==> src/rtl/bitwise_accumulator.sv <==
// Reduces a valid/ready burst of words with OR/AND/XOR (optionally inverted) into one registered result.
// Latency: result valid the cycle after the last beat; input stalls (in_ready=0) while a result is pending.
module bitwise_accumulator #(
  parameter int WIDTH   = 8,
  parameter int COUNT_W = 8
) (
  input  logic               clk,
  input  logic               rst_n,
  input  logic [2:0]         op,
  input  logic               in_valid,
  output logic               in_ready,
  input  logic [WIDTH-1:0]   in0,
  input  logic               in_last,
  output logic               out_valid,
  input  logic               out_ready,
  output logic [WIDTH-1:0]   out,
  output logic [COUNT_W-1:0] out_count
);

  typedef enum logic [1:0] {IDLE, ACCUM, RESULT} state_t;

  state_t             state;
  logic [WIDTH-1:0]   acc;
  logic [COUNT_W-1:0] cnt;
  logic [2:0]         op_q;

  logic               accept;
  logic               first;
  logic [2:0]         cur_op;
  logic               invert;
  logic [WIDTH-1:0]   next_acc;
  logic [COUNT_W-1:0] next_cnt;
  logic [WIDTH-1:0]   result;

  // The first beat uses the live op code; later beats only see the latched copy.
  always_comb begin
    in_ready = (state != RESULT);
    accept   = in_valid && in_ready;
    first    = (state == IDLE);
    cur_op   = first ? op : op_q;
    case (cur_op)
      3'd2, 3'd3: next_acc = acc & in0;
      3'd4, 3'd5: next_acc = acc ^ in0;
      default:    next_acc = acc | in0;
    endcase
    if (first) next_acc = in0;
    invert   = (cur_op == 3'd1) || (cur_op == 3'd3) || (cur_op == 3'd5);
    next_cnt = first ? COUNT_W'(1) : ((&cnt) ? cnt : cnt + COUNT_W'(1));
    result   = invert ? ~next_acc : next_acc;
  end

  always_ff @(posedge clk or negedge rst_n) begin
    if (!rst_n) begin
      state     <= IDLE;
      acc       <= '0;
      cnt       <= '0;
      op_q      <= '0;
      out_valid <= 1'b0;
      out       <= '0;
      out_count <= '0;
    end else begin
      case (state)
        IDLE, ACCUM: begin
          if (accept) begin
            acc <= next_acc;
            cnt <= next_cnt;
            if (first) op_q <= op;
            if (in_last) begin
              state     <= RESULT;
              out_valid <= 1'b1;
              out       <= result;
              out_count <= next_cnt;
            end else begin
              state <= ACCUM;
            end
          end
        end
        RESULT: begin
          // Outputs read zero whenever no result is being offered.
          if (out_ready) begin
            state     <= IDLE;
            out_valid <= 1'b0;
            out       <= '0;
            out_count <= '0;
          end
        end
        default: state <= IDLE;
      endcase
    end
  end

endmodule

==> config.mk <==
export PLATFORM = asap7
export DESIGN_NAME = bitwise_accumulator
export DESIGN_NICKNAME = d
export VERILOG_FILES = /design/src/rtl/bitwise_accumulator.sv
export SDC_FILE = /design/constraint.sdc
export NUM_CORES = 1
export LEC_CHECK = 0
export BUFFER_PORTS_ARGS = -buffer_cell BUFx2_ASAP7_75t_R
export CAP_MARGIN = 20
export CORE_MARGIN = 1.5
export CORE_UTILIZATION = 35
export CORNER = BC
export CTS_BUF_LIST = BUFx4_ASAP7_75t_R BUFx8_ASAP7_75t_R BUFx16f_ASAP7_75t_R
export CTS_CLUSTER_DIAMETER = 10
export DETAILED_ROUTE_END_ITERATION = 16
export RECOVER_POWER = 25
export SYNTH_ARGS = -nofsm -noshare
export SYNTH_HDL_FRONTEND = slang
export SYNTH_SLANG_ARGS = --single-unit
==> constraint.sdc <==
# times in ps, capacitances in fF
create_clock -name clk -period 280 [get_ports clk]
set_input_delay 56 -clock clk [delete_from_list [all_inputs] [get_ports clk]]
set_output_delay 56 -clock clk [all_outputs]
set_load 0.5 [all_outputs]
==> results.md, run 1 <==
* Max transition margin at 59.6%
* Area overhead of the layout relative to synthesis at 17.4%
* Routed Antenna Nets at 0
* Gates resized, CTS repair at 0
* Status: finished, final reports clean
* Worst voltage drop across the vdd grid at 3560 uV
* Layout Skew at 2.57 ps
* Die extent in x at 12.7 microns
* Detailed router's first-iteration violation count at 42
* Bufs on Longest Clock Path at 2
* HP Class: in2reg
* Area share of the leading cell type in the synthesized netlist at 43.5%
* Maximum fanout count along the critical path at 7
* Clock tree from TritonCTS: built
* Post-synth top area cell: DFFASRHQNx1
* Clock network latency to the later pin of the worst-skew pair at 42 ps
* Transition time at the pin with the least slew margin at 129 ps
* Final routed DRC violation total at 0
* Clock-pin transition on the worst setup and hold timing paths at 18 ps
* Area of the mapped netlist at 33.1 sq um
* M4 wire length at 37 microns
* Via count of the first global-routing pass at 2,041
* Maxcap violations at 0
* Via count at 2,249
* Clk sink count at 38
* Data arrival time at the worst-slack endpoint at 160 ps
* Top-Level Pins at 34
* Fraction of layout instances using a drive strength above 1 at 29.4%
* Number of antenna cells inserted at 0
* Most common library cell in the layout ignoring fill and taps: INVx1
* Number of buffers added to fix hold violations after cts at 0
* Post-layout nets at 314
* M3 wirelength from detailed routing at 294 microns
* Most frequent cells in the layout: INVx1 (44), DFFASRHQNx1 (38), TIEHIx1 (38)
* Required time of the worst setup path at 224 ps
* Sequential fraction of the synthesis area at 43.5%
* Number of iterations in the first detailed-routing pass at 2
* Simple-gate area share of the yosys netlist at 13.6%
* Global-route wire length before repair at 1030 microns
* CP max stage cell: DFFASRHQNx1
* Setup TNS at 0 ps
* Post-synth cell types at 31
* Die area at 162 sq um
* Clock H-tree levels at 2
* Gr usage total at 4.89%
* Max Fclk at 4640 MHz
* Clock root buffer: BUFx4
* Number of rows in the core area at 35
* Crit end category: output pin
* Critical path, cell by cell: INVx1, NAND2x1, BUFx2
* DR vias/cell at 6.09
* Synthesis Warnings at 1
* Number of CTS-inserted buffers at 5
* Crit path setup slack, layout at 64.4 ps
* Final max-slew violation count at 0
* Final weighted congestion in routability-driven placement at 0.497
* # port buffers at 33
* Average wire length per cell after detail routing at 1.72 microns
* Aggregate routed wire length at 635 microns
* Die Span Y at 12.7 microns
* Layout filler cell count at 495
* Crit Path Class: reg2out
* Synthesized flop and latch total at 38
* Final critical path time including I/O delays and setup at 216 ps
* Post-DP HPWL at 474 microns
* Synthesized-area fraction occupied by xor and xnor cells at 4.84%
* Number of failing setup endpoints in the final timing report at 0
* Final clock period utilization by the worst path at 77.0%
* Maximum number of pins on one net before global-route repair at 39
* Dominant combinational cell family by area after synthesis: compound AO/OA/AOI/OAI gates
* CP max stage delay at 62 ps
* Initial cell density of the core at 36.3%
* Share of synthesized cell area in full adder, half adder and majority cells at 0%
* Category of the worst setup path launch point: flip-flop
* Core area at 91.3 sq um
* Power Dens Cells at 17,600 nW/um^2
* Gate count of the mapped netlist at 234
* Remaining global-route overflow at 0
* Hold violation count in the final report at 0
* Wire length on M2 at 274 microns
* Highest metal layer with signal wires: M5
* Post-synthesis average cell area at 0.142 sq um
* Worst setup slack after placement at 70.7 ps
* Count of buffers added by post-CTS timing repair for setup at 0
* Compound-cell area share of the yosys netlist at 28.3%
* Delay-heaviest family, CP: flip-flops
* Largest cells by area after synthesis: DFFASRHQNx1 (43%), AO21x1 (7.1%), OAI22x1 (6.2%)
* Cell leakage power at 16.7 nW
* Critical path buffers and inverters at 2
* Unrepaired setup endpoints after global routing: no
## Yosys cell counts
cell type / count
AO32x1: 1
BUFx2: 9
OA21x2: 15
NAND2x2: 1
DFFASRHQNx1: 38
OR3x1: 4
OR4x1: 1
AO221x1: 1
OR5x1: 2
AND5x1: 8
AOI21x1: 1
NAND2x1: 6
AND3x1: 2
INVx1: 44
AOI211x1: 8
AOI22x1: 1
AO31x2: 1
OR2x2: 2
BUFx3: 4
BUFx6f: 2
NOR3x1: 1
XNOR2x2: 9
TIEHIx1: 1
OAI22x1: 14
OR4x2: 1
AND2x2: 12
NOR2x1: 6
XOR2x2: 1
OAI21x1: 8
AO21x1: 27
OA211x2: 3
## cell type report
| cell class | instances | area (sq um) | area share (%) |
|---|---|---|---|
| Sequential cell | 38 | 14.4 | 37.0 |
| Inverter | 44 | 1.92 | 4.95 |
| Clock inverter | 2 | 0.146 | 0.375 |
| Multi-Input combinational cell | 136 | 15.5 | 39.8 |
| Timing Repair Buffer | 35 | 2.58 | 6.63 |
| Tap cell | 70 | 2.04 | 5.25 |
| Clock buffer | 6 | 0.685 | 1.76 |
| Tie cell | 38 | 1.66 | 4.27 |
## sequential cells by signal, indices dropped and copies added, names as in the netlist
| register | flops |
|---|---|
| state | 2 |
| op_q | 3 |
| out_count | 8 |
| cnt | 8 |
| out_valid | 1 |
| out | 8 |
| acc | 8 |
## per-stage QoR
step                utilization, %  hold WS (ps)  cell area (sq um)  total power, mW  cells
CTS                           42.6          19.1               38.9            0.691    369
detailed placement            41.7          38.4               38.1            0.556    361
global placement              41.7          38.1               38.1            0.554    361
floorplan                        -          36.9               34.8            0.506    271
global route                  42.6          17.6               38.9            0.714    369
finish                        42.6          20.5               38.9            0.685    369
## per-layer routing
layer,up-vias,global-route usage (%)
M2,1242,12.0
M4,24,1.31
M7,-,0
M6,0,0
M3,100,8.74
M5,0,2.02
M1,883,-
## power breakdown
group	leakage (nW)	internal (mW)	switching (mW)	total [mW]
combinational	11.9	0.145	0.126	0.271
clock	0.631	0.0626	0.0725	0.135
sequential	4.18	0.227	0.0522	0.279
total	16.7	0.434	0.251	0.685
## cell families after synthesis
| logic type | count (synthesis) |
|---|---|
| DFF | 38 |
| and+or+nand+nor | 46 |
| buffers and inverters | 59 |
| xor gates and xnor gates | 10 |
| AOI/OAI and AO/OA | 80 |
| other | 1 |
## worst paths after layout
kind	startpoint	to	depth (start not counted)	slack, ps
max in group asynchronous	rst_n	cnt[6]$_DFFE_PN0P_	1	219
min in group asynchronous	rst_n	out[4]$_DFFE_PN0P_	1	34
max	state[1]$_DFFE_PN0P_	in_ready	3	64
min reg2reg	out_count[1]$_DFFE_PN0P_	out_count[1]$_DFFE_PN0P_	1	38
min	out_ready	state[1]$_DFFE_PN0P_	2	20
max reg2reg	cnt[0]$_DFFE_PN0P_	out_count[0]$_DFFE_PN0P_	5	65
No activity file was read; power rests on OpenSTA's default activity.
==> run 2: changes to the inputs <==
==> constraint.sdc (replaced) <==
# times in ps, capacitances in fF
create_clock -name clk -period 205 [get_ports clk]
set_input_delay 41 -clock clk [delete_from_list [all_inputs] [get_ports clk]]
set_output_delay 41 -clock clk [all_outputs]
set_load 0.5 [all_outputs]
==> run 2 against run 1 <==
Effect of this change:
- first-iteration DRC count fell by 17%
- routed wire length shrank 1.3%
- register-to-register slack got worse by 51 ps
- clock-buffer cell count rose by 1
- final area up 3.1%
- flip-flop and latch count is the same
- clock skew decreased by 0.34 ps
- final cell count rose by 3.5%
- sequential power up 30%
- total power increased by 40%
- setup slack worse by 56 ps
- via count increased by 2.8%
==> results.md, run 2 (synthesis results as in run 1) <==
* Status: finished, final reports clean
* Filler-free cell count of the finished design at 382 (+3.5%)
* Aggregate routed wire length at 627 microns (-1.3%)
* Final critical path time including I/O delays and setup at 197 ps
* Worst voltage drop across the vdd grid at 5080 uV (+43%)
* CP startpoint: state[1]$_DFFE_PN0P_
* Maximum fanout count along the critical path at 5 (-2)
* Beginning of the worst register-to-register path: cnt[3]$_DFFE_PN0P_
* Cell leakage power at 18.0 nW (+7.5%)
* Power Dens Cells at 23,900 nW/um^2 (+36%)
* Clock root buffer: BUFx4
* Count of buffers added by post-CTS timing repair for setup at 0 (unchanged)
* Top-Level Pins at 34 (unchanged)
* Final weighted congestion in routability-driven placement at 0.546 (+10%)
* Number of rows in the core area at 35 (unchanged)
* Wire length on M2 at 266 microns (-2.9%)
* Post-layout nets at 327 (+4.1%)
* M3 wirelength from detailed routing at 281 microns (-4.4%)
* Clk sink count at 38 (unchanged)
* Core area at 91.3 sq um (unchanged)
* Category of the worst setup path launch point: flip-flop
* Maxcap violations at 0 (unchanged)
* Crit path setup slack, layout at 8.04 ps (-56.4 ps)
* Remaining global-route overflow at 0 (unchanged)
* Hold slack at 7.37 ps (-13.1 ps)
* Gates resized, CTS repair at 0 (unchanged)
* M4 wire length at 47 microns (+27%)
* Gr usage total at 4.87% (-0.020 points)
* Data arrival time at the worst-slack endpoint at 156 ps (-4 ps)
* Number of buffers added to fix hold violations after cts at 0 (unchanged)
* Crit end category: output pin
* Clock network latency to the later pin of the worst-skew pair at 42 ps (about the same)
* Clock H-tree levels at 2 (unchanged)
* DR vias/cell at 6.05 (-0.70%)
* Global-route wire length before repair at 1040 microns (+0.48%)
* Die extent in x at 12.7 microns (unchanged)
* Maximum number of pins on one net before global-route repair at 39 (unchanged)
* Via count of the first global-routing pass at 2,132 (+4.5%)
* Slack of the worst reg-to-reg path at 15 ps (-51 ps)
* Initial cell density of the core at 36.3% (unchanged)
* Layout filler cell count at 469 (-5.3%)
* Via count at 2,312 (+2.8%)
* Final routed DRC violation total at 0 (unchanged)
* Number of CTS-inserted buffers at 5 (unchanged)
* Unrepaired setup endpoints after global routing: no
* Most common library cell in the layout ignoring fill and taps: INVx1
* Number of failing setup endpoints in the final timing report at 0 (unchanged)
* Worst setup path end: in_ready
* HP Class: in2reg
* Bufs on Longest Clock Path at 2 (unchanged)
* FF-to-FF path depth at 5 (unchanged)
* Required time of the worst setup path at 164 ps (-60 ps)
* Post-DP HPWL at 483 microns (+2.1%)
* Number of antenna cells inserted at 0 (unchanged)
* Most frequent cells in the layout: INVx1 (44), DFFASRHQNx1 (38), TIEHIx1 (38)
* Layout Skew at 2.23 ps (-0.341 ps)
* Transition time at the pin with the least slew margin at 134 ps (+4.51 ps)
* Area overhead of the layout relative to synthesis at 21.1%
* Number of iterations in the first detailed-routing pass at 3 (+1)
* Routed Antenna Nets at 0 (unchanged)
* Die Span Y at 12.7 microns (unchanged)
* Worst reg2reg path endpoint: out_count[0]$_DFFE_PN0P_
* Die area at 162 sq um (unchanged)
* Total power after layout at 0.958 mW (+40%)
* Finished layout cell area at 40.1 sq um (+3.1%)
* Fraction of layout instances using a drive strength above 1 at 32.4% (+2.9 points)
* Setup TNS at 0 ps (unchanged)
* Hold violation count in the final report at 0 (unchanged)
* Final max-slew violation count at 0 (unchanged)
* Placed cell count at 374 (+3.6%)
* Crit Path Class: reg2out
* Clock tree from TritonCTS: built
* # port buffers at 33 (unchanged)
* Final clock period utilization by the worst path at 96.1%
* Average wire length per cell after detail routing at 1.64 microns (-4.6%)
* Clock-pin transition on the worst setup and hold timing paths at 17 ps (-2 ps)
* Max transition margin at 58.1% (-1.4 points)
* Max Fclk at 5080 MHz
* Detailed router's first-iteration violation count at 35 (-17%)
* Final design utilization at 43.9% (+1.3 points)
* Worst setup slack after placement at 16.6 ps (-54.2 ps)
* Placed cell areas at 39.3 sq um (+3.1%)
run 2: cell type report:
type | instances | area (sq um) | area share [%]
clock buffers | 7 | 0.787 | 1.96
clock inverters | 1 | 0.0583 | 0.145
inverters | 44 | 1.92 | 4.80
multi-input cells | 136 | 15.5 | 38.6
flip-flops and latches | 38 | 14.4 | 35.9
well taps | 70 | 2.04 | 5.09
tie cells | 38 | 1.66 | 4.14
repair buffers | 48 | 3.78 | 9.41
run 2: critical path: stages (launching register included):
cell         delay [ps]
DFFASRHQNx1          52
BUFx3                20
INVx1                11
NAND2x1              15
BUFx2                16
run 2: report_power, final:
part           leakage (nW)  switching [mW]  total (mW)  internal [mW]
registers              4.18          0.0542       0.364          0.310
logic                  13.2           0.190       0.407          0.217
clock network         0.641          0.0935       0.187         0.0934
total                  18.0           0.338       0.958          0.620
run 2: layer usage:
metal / vias up / track usage [%] / part of all wire (%)
M3: 102 / 9.13 / 45
M5: 0 / 2.07 / 5.1
M4: 25 / 1.41 / 7.5
M2: 1276 / 11.3 / 42
M7: - / 0 / 0
M6: 0 / 0 / 0
M1: 909 / - / -
run 2: worst min-delay path by stage:
stage,from,end,slack (ps),cells after the start
after global placement,out_count[1]$_DFFE_PN0P_,out_count[1]$_DFFE_PN0P_,38,1
after detailed placement,out_count[0]$_DFFE_PN0P_,out_count[0]$_DFFE_PN0P_,38,1
after floorplan,rst_n,acc[0]$_DFFE_PN0P_,24,0
after global routing,out_ready,state[1]$_DFFE_PN0P_,6,2
after CTS,out_ready,state[1]$_DFFE_PN0P_,6,2
final,out_ready,state[1]$_DFFE_PN0P_,7,2
==> run 3: changes to the inputs <==
--- a/config.mk
+++ b/config.mk
@@ -13,6 +13,7 @@
 export CTS_BUF_LIST = BUFx4_ASAP7_75t_R BUFx8_ASAP7_75t_R BUFx16f_ASAP7_75t_R
 export CTS_CLUSTER_DIAMETER = 10
 export DETAILED_ROUTE_END_ITERATION = 16
+export PLACE_DENSITY_LB_ADDON = 0.25
 export RECOVER_POWER = 25
 export SYNTH_ARGS = -nofsm -noshare
 export SYNTH_HDL_FRONTEND = slang
==> run 3 against run 2 <==
Effect of this change:
- non-clock buffer count is 1 lower
- critical path depth stayed put
- combinational power hardly changed
- setup slack worse by 1.1 ps
- critical endpoint unchanged
- register-to-register slack worse by 2 ps
- utilization is 0.26 points lower
- fmax is 0.56% lower
- final area is 0.58% lower
- sequential share of layout area is 0.21 points higher
==> results.md, run 3 (synthesis results as in run 1) <==
* Final routed DRC violation total at 0 (unchanged)
* Number of buffers added to fix hold violations after cts at 0 (unchanged)
* Number of rows in the core area at 35 (unchanged)
* Routed Antenna Nets at 0 (unchanged)
* Clock root buffer: BUFx4
* Final weighted congestion in routability-driven placement at 0.513 (-6.1%)
* Crit end category: output pin
* Most common library cell in the layout ignoring fill and taps: INVx1
* Number of stages on the worst setup path at 4 (unchanged)
* Cell leakage power at 17.9 nW (-0.71%)
* Aggregate routed wire length at 634 microns (+1.1%)
* Wire length on M2 at 284 microns (+6.8%)
* Gr usage total at 4.86% (-0.014 points)
* Detailed router's first-iteration violation count at 55 (+57%)
* Number of CTS-inserted buffers at 5 (unchanged)
* Number of failing setup endpoints in the final timing report at 0 (unchanged)
* Final clock period utilization by the worst path at 96.6% (+0.54 points)
* Transition time at the pin with the least slew margin at 127 ps (-6.76 ps)
* Gates resized, CTS repair at 0 (unchanged)
* Maximum number of pins on one net before global-route repair at 39 (unchanged)
* Category of the worst setup path launch point: flip-flop
* Via count at 2,341 (+1.3%)
* Number of iterations in the first detailed-routing pass at 2 (-1)
* Remaining global-route overflow at 0 (unchanged)
* Crit Path Class: reg2out
* Fraction of layout instances using a drive strength above 1 at 32.2% (-0.22 points)
* M4 wire length at 38 microns (-19%)
* CP max stage delay at 52 ps (about the same)
* Global-route wire length before repair at 1050 microns (+1.1%)
* Number of antenna cells inserted at 0 (unchanged)
* Setup TNS at 0 ps (unchanged)
* Final design utilization at 43.7% (-0.26 points)
* Via count of the first global-routing pass at 2,127 (-0.23%)
* Hold-critical path depth at 2 (unchanged)
* Final max-slew violation count at 0 (unchanged)
* Critical path buffers and inverters at 3 (unchanged)
* Layout filler cell count at 484 (+3.2%)
* CP max stage cell: DFFASRHQNx1
* Unrepaired setup endpoints after global routing: no
* Clock tree from TritonCTS: built
* Max Fclk at 5050 MHz (-0.56%)
* Layout Skew at 2.85 ps (+0.619 ps)
* Clk sink count at 38 (unchanged)
* Clock-pin transition on the worst setup and hold timing paths at 18 ps (about the same)
* HP Class: in2reg
* Die area at 162 sq um (unchanged)
* Worst voltage drop across the vdd grid at 4730 uV (-6.9%)
* Bufs on Longest Clock Path at 2 (unchanged)
* Final critical path time including I/O delays and setup at 198 ps (+1.10 ps)
* Maxcap violations at 0 (unchanged)
* Area of the multi-input gates at 15.5 sq um (unchanged)
* Core area at 91.3 sq um (unchanged)
* Delay-heaviest family, CP: flip-flops
* Most frequent cells in the layout: INVx1 (44), DFFASRHQNx1 (38), TIEHIx1 (38)
* Average wire length per cell after detail routing at 1.66 microns (+1.4%)
* Max transition margin at 60.3% (+2.1 points)
* DR vias/cell at 6.14 (+1.5%)
* Clock H-tree levels at 2 (unchanged)
* Top-Level Pins at 34 (unchanged)
* Clock network latency to the later pin of the worst-skew pair at 42 ps (about the same)
* Die extent in x at 12.7 microns (unchanged)
* Initial cell density of the core at 36.3% (unchanged)
* Maximum fanout count along the critical path at 5 (unchanged)
* Post-DP HPWL at 492 microns (+1.8%)
* Power Dens Cells at 23,300 nW/um^2 (-2.3%)
* FF-to-FF path depth at 5 (unchanged)
* Area overhead of the layout relative to synthesis at 20.4%
* Post-layout nets at 326 (-0.31%)
* Critical path, cell by cell: BUFx3, INVx1, NAND2x1, BUFx2
* Count of buffers added by post-CTS timing repair for setup at 0 (unchanged)
* Die Span Y at 12.7 microns (unchanged)
* Hold violation count in the final report at 0 (unchanged)
* # port buffers at 33 (unchanged)
* M3 wirelength from detailed routing at 282 microns (+0.36%)
* Sequential cell area at 14.4 sq um (unchanged)
* Data arrival time at the worst-slack endpoint at 157 ps (about the same)
* Required time of the worst setup path at 164 ps (about the same)
* Status: finished, final reports clean
## run 3: cell count changes in the layout (fill, tap and decap cells not counted), sizes merged
cell,change
BUF,-3
INV,+2
## run 3: worst paths after layout
path / start / endpoint / slack [ps]
worst max-delay path: state[1]$_DFFE_PN0P_ / in_ready / 7
worst min register to register: out_count[0]$_DFFE_PN0P_ / out_count[0]$_DFFE_PN0P_ / 38
max in group asynchronous: rst_n / acc[5]$_DFFE_PN0P_ / 161
worst min-delay path: out_ready / state[1]$_DFFE_PN0P_ / 6
worst max register to register: state[1]$_DFFE_PN0P_ / out[4]$_DFFE_PN0P_ / 12
min in group asynchronous: rst_n / out[5]$_DFFE_PN0P_ / 14
## run 3: cell type report
type / instances / share of cell area [%]
Timing Repair Buffer: 47 / 9.25
Clock buffer: 5 / 1.28
Tap cell: 70 / 5.12
Inverter: 44 / 4.82
Multi-Input combinational cell: 136 / 38.8
Tie cell: 38 / 4.17
Clock inverter: 3 / 0.475
Sequential cell: 38 / 36.1
## run 3: through the flow
step | setup slack, ps | power, mW | hold slack (ps) | std cells | cell area, sq um
finish | 6.94 | 0.931 | 5.72 | 381 | 39.9
global route | 1.70 | 0.971 | 4.84 | 381 | 39.9
CTS | 7.14 | 0.939 | 5.97 | 381 | 39.9
detailed placement | 15.5 | 0.781 | 38.6 | 373 | 39.2
global placement | 18.6 | 0.776 | 38.0 | 373 | 39.2
floorplan | 8.67 | 0.692 | 24.1 | 271 | 34.8
## run 3: where the power goes
group / total [mW] / internal (mW) / switching, mW
Combinational: 0.405 / 0.215 / 0.190
Sequential: 0.365 / 0.310 / 0.0552
Clock: 0.160 / 0.0643 / 0.0961
Total: 0.931 / 0.589 / 0.342
## run 3: worst reg2reg max path, stage delays in order, from the launching register on
cell	delay, ps
DFFASRHQNx1	52
NAND2x2	18
OA21x2	18
AO32x1	43
XNOR2x2	37
OAI22x1	10
## run 3: per-layer routing
layer  up-vias  share of wire, %  track usage, %
M1         907                 -               -
M2        1305                45            12.0
M3         101                44            8.82
M4          28               6.0            1.17
M5           0               4.3            1.87
M6           0                 0               0
M7           -                 0               0
